## src/rtl/alu_sched.sv

```systemverilog
// Two-requester front end for a shared multi-cycle ALU: round-robin grant,
// registered operand drive, fixed-latency capture and a held response.
module alu_sched #(
   parameter int ALU_LAT = 1
) (
   input  logic       clk,
   input  logic       rst_n,
   input  logic       req0_valid,
   input  logic       req1_valid,
   output logic       req0_ready,
   output logic       req1_ready,
   input  logic [7:0] req0_a,
   input  logic [7:0] req0_b,
   input  logic [7:0] req1_a,
   input  logic [7:0] req1_b,
   input  logic [3:0] req0_op,
   input  logic [3:0] req1_op,
   output logic [7:0] alu_a,
   output logic [7:0] alu_b,
   output logic [3:0] alu_opcode,
   input  logic [7:0] alu_out,
   input  logic [4:0] alu_flags,
   output logic       rsp_valid,
   input  logic       rsp_ready,
   output logic       rsp_id,
   output logic [7:0] rsp_out,
   output logic [4:0] rsp_flags,
   output logic       busy
);

   typedef enum logic [1:0] {IDLE, EXEC, RESP} state_t;

   localparam logic [3:0] CNT_LOAD = 4'(ALU_LAT - 1);

   state_t     state, state_nxt;
   logic [3:0] cnt;
   logic       last_grant;
   logic       grant;
   logic       accept;

   // On a tie the requester that was not served last wins; otherwise the only
   // valid one. With nobody valid, requester 0 is offered by default.
   always_comb begin
      grant = req1_valid;
      if (req0_valid && req1_valid)
         grant = ~last_grant;
   end

   assign accept = (state == IDLE) && (grant ? req1_valid : req0_valid);

   always_ff @(posedge clk or negedge rst_n) begin
      if (!rst_n)
         state <= IDLE;
      else
         state <= state_nxt;
   end

   always_comb begin
      state_nxt = state;
      case (state)
         IDLE:    if (accept)     state_nxt = EXEC;
         EXEC:    if (cnt == '0)  state_nxt = RESP;
         RESP:    if (rsp_ready)  state_nxt = IDLE;
         default:                 state_nxt = IDLE;
      endcase
   end

   always_comb begin
      req0_ready = (state == IDLE) && !grant;
      req1_ready = (state == IDLE) &&  grant;
      rsp_valid  = (state == RESP);
      busy       = (state != IDLE);
   end

   // The ALU sees only these registers, so operand changes on the request
   // ports between accepts never reach it.
   always_ff @(posedge clk or negedge rst_n) begin
      if (!rst_n) begin
         cnt        <= '0;
         alu_a      <= '0;
         alu_b      <= '0;
         alu_opcode <= '0;
         last_grant <= 1'b1;
         rsp_id     <= 1'b0;
         rsp_out    <= '0;
         rsp_flags  <= '0;
      end else begin
         if (accept) begin
            alu_a      <= grant ? req1_a  : req0_a;
            alu_b      <= grant ? req1_b  : req0_b;
            alu_opcode <= grant ? req1_op : req0_op;
            rsp_id     <= grant;
            last_grant <= grant;
            cnt        <= CNT_LOAD;
         end else if (state == EXEC) begin
            if (cnt == '0) begin
               rsp_out   <= alu_out;
               rsp_flags <= alu_flags;
            end else begin
               cnt <= cnt - 4'd1;
            end
         end
      end
   end

endmodule

```

## config.mk

```make
export PLATFORM = ihp-sg13g2
export DESIGN_NAME = alu_sched
export DESIGN_NICKNAME = d
export VERILOG_FILES = /design/src/rtl/alu_sched.sv
export SDC_FILE = /design/constraint.sdc
export NUM_CORES = 1
export LEC_CHECK = 0
export ABC_AREA = 1
export BUFFER_PORTS_ARGS = -buffer_cell sg13g2_buf_2
export CAP_MARGIN = 20
export CORE_MARGIN = 35
export CORE_UTILIZATION = 49
export DETAILED_ROUTE_END_ITERATION = 8
export PLACE_DENSITY = 0.82
export SYNTH_ARGS = -nofsm -noshare
export SYNTH_HDL_FRONTEND = slang
export SYNTH_SLANG_ARGS = --single-unit
```

## constraint.sdc

```tcl
create_clock -name clk -period 1.11 [get_ports clk]
set_input_delay 0.1665 -clock clk [delete_from_list [all_inputs] [get_ports clk]]
set_output_delay 0.1665 -clock clk [all_outputs]
set_load 0.05 [all_outputs]
```

# Word-level counts from Yosys, hierarchy flattened
# Index checks and enable logic that the tools add are counted.
op_classes:
  shift: 0
  eq_ne: 6
  n_addsub: 1
  n_div: 0
  multipliers: 0
  n_mux: 12
  bitwise_logic: 2
  n_lt_le_gt_ge: 0
  n_reduce_logical: 12
op_table:
  columns: ["operator", "count"]
  rows:
  - ["two-way mux 4 bit", 4]
  - ["two-way mux 8 bit", 2]
  - ["two-way mux 2 bit", 3]
  - ["!= test 2 bit, second input constant", 3]
  - ["one-hot mux 2 bit (3 select lines)", 1]
  - ["AND reduction 3 bit", 2]
  - ["logical AND 1 bit", 4]
  - ["zero test 4 bit", 1]
  - ["nonzero test 2 bit", 2]
  - ["subtractor 4 x 1 -> 4 bit, second input constant", 1]
  - ["equality test 2 x 1 -> 1 bit, second input constant", 1]
  - ["equality test 2 bit, second input constant", 1]
  - ["zero test 2 bit", 1]
  - ["two-way mux 1 bit", 2]
  - ["!= test 2 x 1 -> 1 bit, second input constant", 1]
  - ["inverter 1 bit", 2]
  - ["AND reduction 2 bit", 1]
  - ["zero test 1 bit", 1]
totals:
  output_inout_bits: 38
  wordCells: 42
  ram_bits: 0
  memories: 0
  rom_bits: 0
  latch_bits: 0
  ff_bits: 41
  inputBits: 58

# Logic depth before layout (Yosys ltp)
# Gate-level depths: netlist (run 1).
logic_depth:
  word_depth: 6
  depth_mapped: 7
  mapped_depth_nobuf: 6

# Least setup slack after synthesis (run 1)
# Ideal clock, no wire load.
synth_path:
  path_kind: "flip-flop to flip-flop"
  startpoint: "reg state[1]"
  endpoint: "reg alu_a[0]"
  required_ns: 0.984
  path_buffers: 1
  synth_period_minus_slack_ns: 0.946
  arrival_ns: 0.820
  setup_ns: 0.126
  path_stages_with_launch: 8
  slack_ns: 0.164
  path_cell_list: "dfrbpq_1 inv_2 nand2_2 nor2_2 inv_2 buf_4 nand2_1 nand3_1"
synth_via:
  elab_chain_len: 2
synth_lines:
  columns: ["item", "line_no", "rtl"]
  rows:
  - ["start, declared", "35", "state_t state, state_nxt;"]
  - ["start signal, assigned", "55", "state <= state_nxt;"]
  - ["zero test 2 bit", "49", "assign accept = (state == IDLE) && (grant ? req1_valid : req0_valid);"]
  - ["logical AND 1 bit", "49", null]
  - ["end signal, assigned", "89", "alu_a <= grant ? req1_a : req0_a;"]
  - ["end, declared", "18", "output logic [7:0] alu_a,"]
# No other way between the ends.
# A chain may end at the register's enable or synchronous reset.

# Worst setup path in the final report (run 1)
layout_path:
  startpoint: "reg last_grant"
  endpoint: "out req1_ready"
layout_via:
  elab_chain_len: 3
layout_lines:
  columns: ["item", "line_no", "rtl"]
  rows:
  - ["start, declared", "37", "logic last_grant;"]
  - ["start signal, assigned", "93", "last_grant <= grant;"]
  - ["inverter 1 bit", "46", "grant = ~last_grant;"]
  - ["two-way mux 1 bit", "45", "if (req0_valid && req1_valid)"]
  - ["logical AND 1 bit", "70", "req1_ready = (state == IDLE) && grant;"]
  - ["end, declared", "11", "output logic req1_ready,"]
# No other way between the ends.

==> run metrics, run 1 <==
crit path kind=reg2out; Most used DFF post-synth=dfrbpq_1; critical path's largest stage delay=180 ps; Metal2 wire length=5240 µm; drt first pass iters=4; Worst EP arrival=850 ps; Pleak=155 nW; Metal2 global-route usage=12.7%; input/output buffers=95; most used routing layer=Metal2; VDD IR max=10.7 mV; 1st-iter DRT viols=121; DR WL Metal4=60 µm; first-pass GRT wire length=14700 µm; CP top delay family=buffers and inverters; Metal4 usage=0%; CTS Sinks=41; minimum clock period=1020 ps; max-fanout violation count=0; Synth Register Bits=41; crit start category=register; commonest non-fill, non-tap cell in the layout=buf_2; type of the worst min-delay path=in2reg; GRT overflow=0; crit end category=output pin; Synth top area share=55.6%; routed length on Metal3=5040 µm; slowest CP cell=dfrbpq_1; Post-DP Area=4560 µm²; Seq/Total Area, Yosys=55.6%; tap cells=0; design area=4750 µm²; Synthesis Warnings=1; layout cell share with drive strength beyond 1=36.2%; GPL Wtd Cong=0.551; number of H-tree levels=3; pin count of the biggest net entering global routing=9; ANT cells=0; clock root buffer=buf_4; Synth area leaders=dfrbpq_1 (56%), nand3_1 (11%), nand2_1 (8.0%); RSZ-0062 raised after global routing=false; Post-Syn Area=3610 µm²; drt drc=0; Syn Inst Count=227; Yosys top cell by area=dfrbpq_1; Vert. Die Dim=156 µm; pwr dens=1460 nW/µm²; most frequent cells in the layout=buf_2 (99), nand3_1 (45), dfrbpq_1 (41); via/cell ratio=5.40; crit-path max FO=2; Routed WL=10300 µm; hpwl dp=8700 µm; Final setup viols=0; max-slew violation count=0; Worst-Skew Late Latency=220 ps; period utilization=91.8%; Max Freq=981 MHz; vias in the first global route=2004; Worst-path clk slew=40 ps; syn_nets=285; Layout area overhead=31.4%; TritonCTS clock tree=built; Die X=156 µm; Final #Nets=407; worst-path cell chain=inv_1 > nand2_1 > nand2_1 > inv_1 > nand2_1 > inv_1 > buf_8; Vias=1910; Setup TNS=0 ps; area of the core=6780 µm²; Req. time, crit path=940 ps; CTS buffer count=9; Routed Antenna Nets=0; Worst slew margin=90.4%; gr usage total=5.60%; outcome=completed; die area=24300 µm²; DR WL/cell=29.2 µm; Max Cap Viol=0; Metal3 track demand over resource=9.94%; initial antenna violation count=0; synth unique cells=19; clock buffer depth=2; Hold Fails Final Rpt=0; worst path bufs/invs=4; row count=21; Ports=96; Slew @ Worst Pin=242 ps; Final WS setup=90.6 ps; Starting Density=53.3%; DP Worst Slack=124 ps; Layout Skew=4.96 ps; Mean Syn Cell Area=15.9 µm²
==> synthesized netlist by cell type, types with 2 or more instances <==
library cell	instances
nor2_2	5
nor2_1	4
dfrbpq_1	41
buf_8	2
nand3_1	45
nand2_2	9
inv_2	3
nand2_1	40
o21ai_1	16
nand4_1	15
buf_2	3
buf_1	6
buf_4	2
nand2b_1	7
inv_1	25
==> metrics by stage <==
stage / power (mW) / std cells / hold slack [ps] / utilization, %
2_1_floorplan: 5.30 / 227 / 259 / -
3_3_place_gp: 6.21 / 338 / 278 / 67.3
3_5_place_dp: 6.29 / 338 / 276 / 67.3
4_1_cts: 6.95 / 354 / 102 / 69.8
5_1_grt: 7.27 / 354 / 94.6 / 70.0
6_report: 6.92 / 354 / 109 / 70.0
==> path summary, 6_finish.rpt <==
check / slack (ps) / cells after the start / to / start
setup reg to reg: 90 / 7 / rsp_out[7] / state[0]
hold / removal: 110 / 3 / rsp_flags[1] / alu_flags[1]
setup / recovery: 90 / 7 / req1_ready / last_grant
max in group asynchronous: 620 / 2 / rsp_flags[2] / rst_n
hold reg to reg: 290 / 1 / cnt[3] / cnt[3]
min in group asynchronous: 170 / 1 / state[0] / rst_n
==> layer usage <==
layer   vias to the layer above  part of all wire [%]
Metal2                      865                    51
Metal5                        -                     0
Metal1                     1026                     -
Metal4                        0                  0.58
Metal3                       19                    49
==> final cells by class <==
type	count	area, µm²
repair buffers	124	1110
fillers	340	2040
inverters	29	169
multi-input cells	144	1290
flip-flops and latches	41	2010
clock buffers	9	131
clock inverters	7	38.1
==> cells by family (layout without fill, tap and decap cells) <==
| kind of cell | count (synthesis) | in the layout | synth area share [%] |
|---|---|---|---|
| buffers and inverters | 42 | 169 | 8.74 |
| DFF | 41 | 41 | 55.6 |
| and+or+nand+nor | 126 | 126 | 31.0 |
| AOI/OAI and AO/OA | 17 | 17 | 4.27 |
| xor gates and xnor gates | 1 | 1 | 0.402 |
==> registers in the layout, indices dropped and copies added (netlist names) <==
name,cells
rsp_out,8
cnt,4
alu_opcode,4
last_grant,1
alu_b,8
rsp_id,1
alu_a,8
state,2
rsp_flags,5
==> report_power, final <==
part           switching [mW]  internal, mW
Clock                   0.341         0.317
Sequential              0.235          2.97
Combinational            2.14         0.916
==> worst register-to-register path, stage delays in order (launching register included) <==
cell,delay (ps)
dfrbpq_1,230
inv_4,40
nor2_2,110
inv_2,60
nor2_2,130
buf_2,180
nand2_2,70
o21ai_1,60
==> what timing repair did <==
action,CTS,global route
setup endpoints to repair,0,1
setup buffers,0,0
hold buffers,0,0
gates resized for setup,0,2
hold endpoints to repair,0,0
Note: power is estimated with default switching activity, not from simulation.
==> run 2, diff against run 1 <==
CORE_MARGIN = 24   (was 35)
CORE_UTILIZATION = 50   (was 49)
CTS_BUF_LIST = sg13g2_buf_2 sg13g2_buf_4 sg13g2_buf_8   (was unset)
PLACE_DENSITY = 0.84   (was 0.82)
==> run metrics, run 2 (synthesis results as in run 1) <==
outcome=completed; Routed Antenna Nets=0 (unchanged); pin count of the biggest net entering global routing=9 (unchanged); Vert. Die Dim=133 µm (-15%); crit end category=output pin; Largest regs=alu_a (8), alu_b (8), rsp_out (8); Reg power frac=47.4% (+1.1 points); Final setup viols=0 (unchanged); period utilization=90.4% (-1.4 points); area of the core=6740 µm² (-0.56%); crit path kind=reg2out; Final #Nets=406 (-0.25%); row count=21 (unchanged); Hold Fails Final Rpt=0 (unchanged); Worst slew margin=91.5% (+1.1 points); drt first pass iters=4 (unchanged); clock share of power=9.5% (about the same); critical path's largest stage delay=220 ps (+40 ps); FILL cells=338 (-0.59%); Pleak=156 nW (+0.20%); ANT cells=0 (unchanged); worst path bufs/invs=2 (-2); first-pass GRT wire length=13100 µm (-11%); Worst-Skew Late Latency=220 ps (about the same); clock root buffer=buf_4; DR WL/cell=24.5 µm (-16%); layout cell share with drive strength beyond 1=35.4% (-0.75 points); most frequent cells in the layout=buf_2 (96), nand3_1 (45), dfrbpq_1 (41); Psw=2.60 mW (-4.6%); max-fanout violation count=0 (unchanged); vias in the first global route=1948 (-2.8%); TritonCTS clock tree=built; worst reg-to-reg setup slack=110 ps (+20 ps); Hold-fix buffers, CTS=0 (unchanged); commonest non-fill, non-tap cell in the layout=buf_2; Vias=1858 (-2.7%); Tot Pwr=6.76 mW (-2.3%); type of the worst min-delay path=in2reg; Metal2 wire length=4980 µm (-4.8%); Switching Fraction=38.4% (-0.90 points); via/cell ratio=5.26 (-2.4%); Req. time, crit path=940 ps (about the same); worst-path cell chain=nor2_2 > nand2_1 > inv_1 > buf_8; clock buffer depth=2 (unchanged); Sequential Area=2010 µm² (unchanged); GRT overflow=0 (unchanged); crit start category=register; Ports=96 (unchanged); VDD IR max=17.7 mV (+65%); Slew @ Worst Pin=213 ps (-28.3 ps); hpwl dp=7380 µm (-15%); area of the multi-input gates=1290 µm² (+0.28%); Worst-path clk slew=40 ps (about the same); max-slew violation count=0 (unchanged); Starting Density=53.6% (+0.30 points); Setup TNS=0 ps (unchanged); drt drc=0 (unchanged); pwr dens=1430 nW/µm² (-1.8%); Max Cap Viol=0 (unchanged); highest metal used=Metal4; Routed WL=8660 µm (-16%); gr usage total=6.94% (+1.3 points); Die X=133 µm (-15%); initial antenna violation count=0 (unchanged); routed length on Metal3=3460 µm (-31%); Combinational Power Share=43.2% (-1.0 points); Worst EP arrival=840 ps (about the same); GPL Wtd Cong=0.538 (-2.4%); minimum clock period=1000 ps (-15.5 ps); Max Freq=996 MHz (+1.5%); CTS Sinks=41 (unchanged); Internal=4.17 mW (-0.89%); die area=17700 µm² (-27%); CP top delay family=simple AND/OR/NAND/NOR gates; number of H-tree levels=3 (unchanged); DR WL Metal4=214 µm (+260%); DP Worst Slack=115 ps (-9.20 ps); tap cells=0 (unchanged); slowest CP cell=dfrbpq_1; Layout area overhead=30.7%; Final WS setup=106 ps (+15.5 ps); input/output buffers=95 (unchanged); crit-path max FO=6 (+4); 1st-iter DRT viols=155 (+28%); CTS buffer count=9 (unchanged); Layout Skew=5.30 ps (+0.344 ps)
[run 2: cell types whose count changed in the layout (fill, tap and decap cells not counted)]
cell	previous run	this run
buf_1	23	26
buf_2	99	96
buf_8	2	1
nand2_1	40	39
nand2_2	9	10
[run 2: final timing paths]
path	start	cells after the start	to
worst max register to register	state[0]	7	rsp_out[1]
max in group asynchronous	rst_n	2	alu_b[3]
worst min-delay path	alu_out[5]	3	rsp_out[5]
min in group asynchronous	rst_n	2	cnt[1]
worst min register to register	cnt[3]	1	cnt[3]
worst max-delay path	state[0]	4	req1_ready
[run 2: repair_timing]
action,in CTS,in global routing
setup endpoints to repair,0,2
hold endpoints to repair,0,0
setup buffers,0,0
resized for setup,0,3
[run 2: metrics by stage]
step	hold WS (ps)	cell area, µm²	util [%]	cells
2_1_floorplan	259	3610	-	227
3_3_place_gp	276	4530	67.2	337
3_5_place_dp	278	4530	67.2	337
4_1_cts	90.8	4700	69.7	353
5_1_grt	80.7	4720	70.0	353
6_report	101	4720	70.0	353
[run 2: power by group through the flow]
stage	Clock (mW)	Combinational, mW	Sequential, mW
after global placement	0	2.89	3.21
after floorplan	0	1.14	4.15
final	0.639	2.92	3.20
after CTS	0.658	2.95	3.21
after detailed placement	0	2.94	3.24
after global routing	0.727	3.18	3.27
[run 2: layout make-up]
class                   instances  share of cell area, %
clock buffers                   9                   2.77
clock inverters                 7                  0.807
inverters                      29                   3.57
multi-input cells             144                   27.4
flip-flops and latches         41                   42.5
repair buffers                123                   22.9
[run 2: routing by layer]
layer   vias up  global-route usage [%]
Metal5        -                       0
Metal4        0                       0
Metal3       34                    9.95
Metal2      795                    18.9
Metal1     1029                       -
[run 2: worst reg2reg max path, stage by stage, from the launching register on]
cell and delay (ps):
dfrbpq_1 230, inv_4 40, nor2_2 100, inv_2 50
nor2_2 100, buf_1 190, nand2_1 80, o21ai_1 60
==> run 3, diff against run 2 <==
ABC_AREA = unset   (was 1)
CORE_MARGIN = 35   (was 24)
CORE_UTILIZATION = 48   (was 50)
PLACE_DENSITY = 0.83   (was 0.84)
==> run metrics, run 3 <==
layout cell share with drive strength beyond 1=40.8% (+5.4 points); commonest non-fill, non-tap cell in the layout=buf_2; Hold Worst Slack=105 ps (+3.96 ps); RSZ-0062 raised after global routing=false; max-fanout violation count=0 (unchanged); Most used DFF post-synth=dfrbpq_1; Synth area leaders=dfrbpq_1 (62%), a22oi_1 (6.7%), mux2_1 (5.6%); dpl cells=271 (-20%); vias in the first global route=1633 (-16%); Worst slew margin=90.6% (-0.87 points); crit end category=output pin; pwr dens=1510 nW/µm² (+5.3%); Routed WL=9020 µm (+4.1%); design area=4400 µm² (-6.9%); non-filler cells, final=289 (-18%); die area=23200 µm² (+31%); VDD IR max=16.3 mV (-7.7%); synth unique cells=23 (+4); Metal2 global-route usage=12.5% (-6.4 points); tap cells=0 (unchanged); row count=21 (unchanged); input/output buffers=95 (unchanged); Vias=1542 (-17%); period utilization=93.6% (+3.2 points); Final WS setup=70.5 ps (-35.7 ps); most used routing layer=Metal2; hpwl dp=7720 µm (+4.6%); worst-path cell chain=nand2b_1 > and2_1 > nor2_1 > buf_4; max-slew violation count=0 (unchanged); Metal3 track demand over resource=8.37% (-1.6 points); initial antenna violation count=0 (unchanged); Setup TNS=0 ps (unchanged); Max Cap Viol=0 (unchanged); slowest CP cell=dfrbpq_1; Req. time, crit path=940 ps (about the same); Vert. Die Dim=152 µm (+15%); Pleak=160 nW (+2.4%); Mean Syn Cell Area=19.9 µm² (+25%); pin count of the biggest net entering global routing=9 (unchanged); Post-Syn Area=3260 µm² (-9.7%); 1st-iter DRT viols=75 (-52%); most frequent cell after synthesis=dfrbpq_1; Seq/Total Area, Yosys=61.6% (+6.0 points); Ports=96 (unchanged); Worst EP arrival=870 ps (+30 ps); Metal4 usage=0% (unchanged); GPL Wtd Cong=0.562 (+4.5%); area of the core=6520 µm² (-3.4%); Tot Pwr=6.63 mW (-2.0%); Hold Fails Final Rpt=0 (unchanged); Slew @ Worst Pin=235 ps (+21.8 ps); DR WL/cell=31.2 µm (+27%); Starting Density=50.0% (-3.5 points); Synthesis Warnings=1 (unchanged); Worst-Skew Late Latency=230 ps (about the same); outcome=completed; Synth top area share=61.6% (+6.0 points); Layout Skew=5.19 ps (-0.114 ps); clock buffer depth=2 (unchanged); Max Freq=962 MHz (-3.4%); CTS Sinks=41 (unchanged); crit start category=register; Synth top cells by count=dfrbpq_1 (41), nand2_1 (24), a22oi_1 (20); Synth Register Bits=41 (unchanged); number of H-tree levels=3 (unchanged); via/cell ratio=5.34 (+1.4%); crit-path max FO=6 (unchanged); TritonCTS clock tree=built; Layout area overhead=34.8%; most frequent cells in the layout=buf_2 (96), dfrbpq_1 (41), nand2_1 (24); minimum clock period=1040 ps (+35.7 ps); ANT cells=0 (unchanged); GRT overflow=0 (unchanged); first-pass GRT wire length=12600 µm (-4.1%); Yosys top cell by area=dfrbpq_1; gr usage total=5.10% (-1.8 points); critical path's largest stage delay=180 ps (-40 ps); Routed Antenna Nets=0 (unchanged); Largest regs=alu_a (8), alu_b (8), rsp_out (8); Final setup viols=0 (unchanged); Worst-path clk slew=40 ps (about the same); clock root buffer=buf_4; DP Worst Slack=78.9 ps (-36.3 ps); crit path kind=reg2out; Syn Inst Count=164 (-28%); syn_nets=222 (-22%); Die X=152 µm (+15%); Util after Layout=67.5% (-2.5 points); Final #Nets=342 (-16%); drt drc=0 (unchanged); Hold-fix buffers, CTS=0 (unchanged); worst path bufs/invs=1 (-1); CTS buffer count=9 (unchanged); CP top delay family=simple AND/OR/NAND/NOR gates; type of the worst min-delay path=in2reg; drt first pass iters=4 (unchanged); Post-DP Area=4200 µm² (-7.3%)
## run 3: timing repair
| action | CTS | global route |
|---|---|---|
| gates cloned | 0 | 0 |
| hold endpoints to repair | 0 | 0 |
| setup buffers | 0 | 2 |
| endpoints found under the setup margin | 1 | 2 |
| pin swaps | 0 | 1 |
| resized for setup | 2 | 1 |
## run 3: worst paths after layout
check,startpoint,end,slack (ps),cells after the start
max,last_grant,req0_ready,70,4
min,req0_op[2],alu_opcode[2],110,3
max reg2reg,cnt[1],rsp_out[5],80,5
min reg2reg,last_grant,last_grant,290,2
max in group asynchronous,rst_n,alu_b[1],590,3
min in group asynchronous,rst_n,cnt[1],140,1
## run 3: cell families (layout without fill, tap and decap cells)
| logic type | count (synthesis) | count (layout) | synth area share, % |
|---|---|---|---|
| buffers and inverters | 20 | 145 | 5.07 |
| muxes | 14 | 14 | 8.02 |
| and+or+nand+nor | 41 | 41 | 10.7 |
| AOI/OAI and AO/OA | 48 | 48 | 14.6 |
| DFF | 41 | 41 | 61.6 |
## run 3: report_power, final
part	total, mW	switching, mW	internal, mW
Clock	0.652	0.335	0.316
Sequential	3.13	0.212	2.92
Combinational	2.85	1.89	0.963
## run 3: area by class of cell
cell class / count / area, µm²
inverters: 9 / 49.0
fillers: 335 / 2120
repair buffers: 120 / 1080
clock inverters: 7 / 38.1
multi-input cells: 103 / 1090
clock buffers: 9 / 131
flip-flops and latches: 41 / 2010
## run 3: worst min-delay path: stages
cell and delay (ps):
buf_2 60, nand2_1 30, o21ai_1 50
## run 3: per-layer routing
metal | part of all wire [%] | vias up | wire (µm)
Metal4 | 0.70 | 0 | 63
Metal5 | 0 | - | 0
Metal3 | 46 | 12 | 4150
Metal1 | - | 853 | -
Metal2 | 53 | 677 | 4800
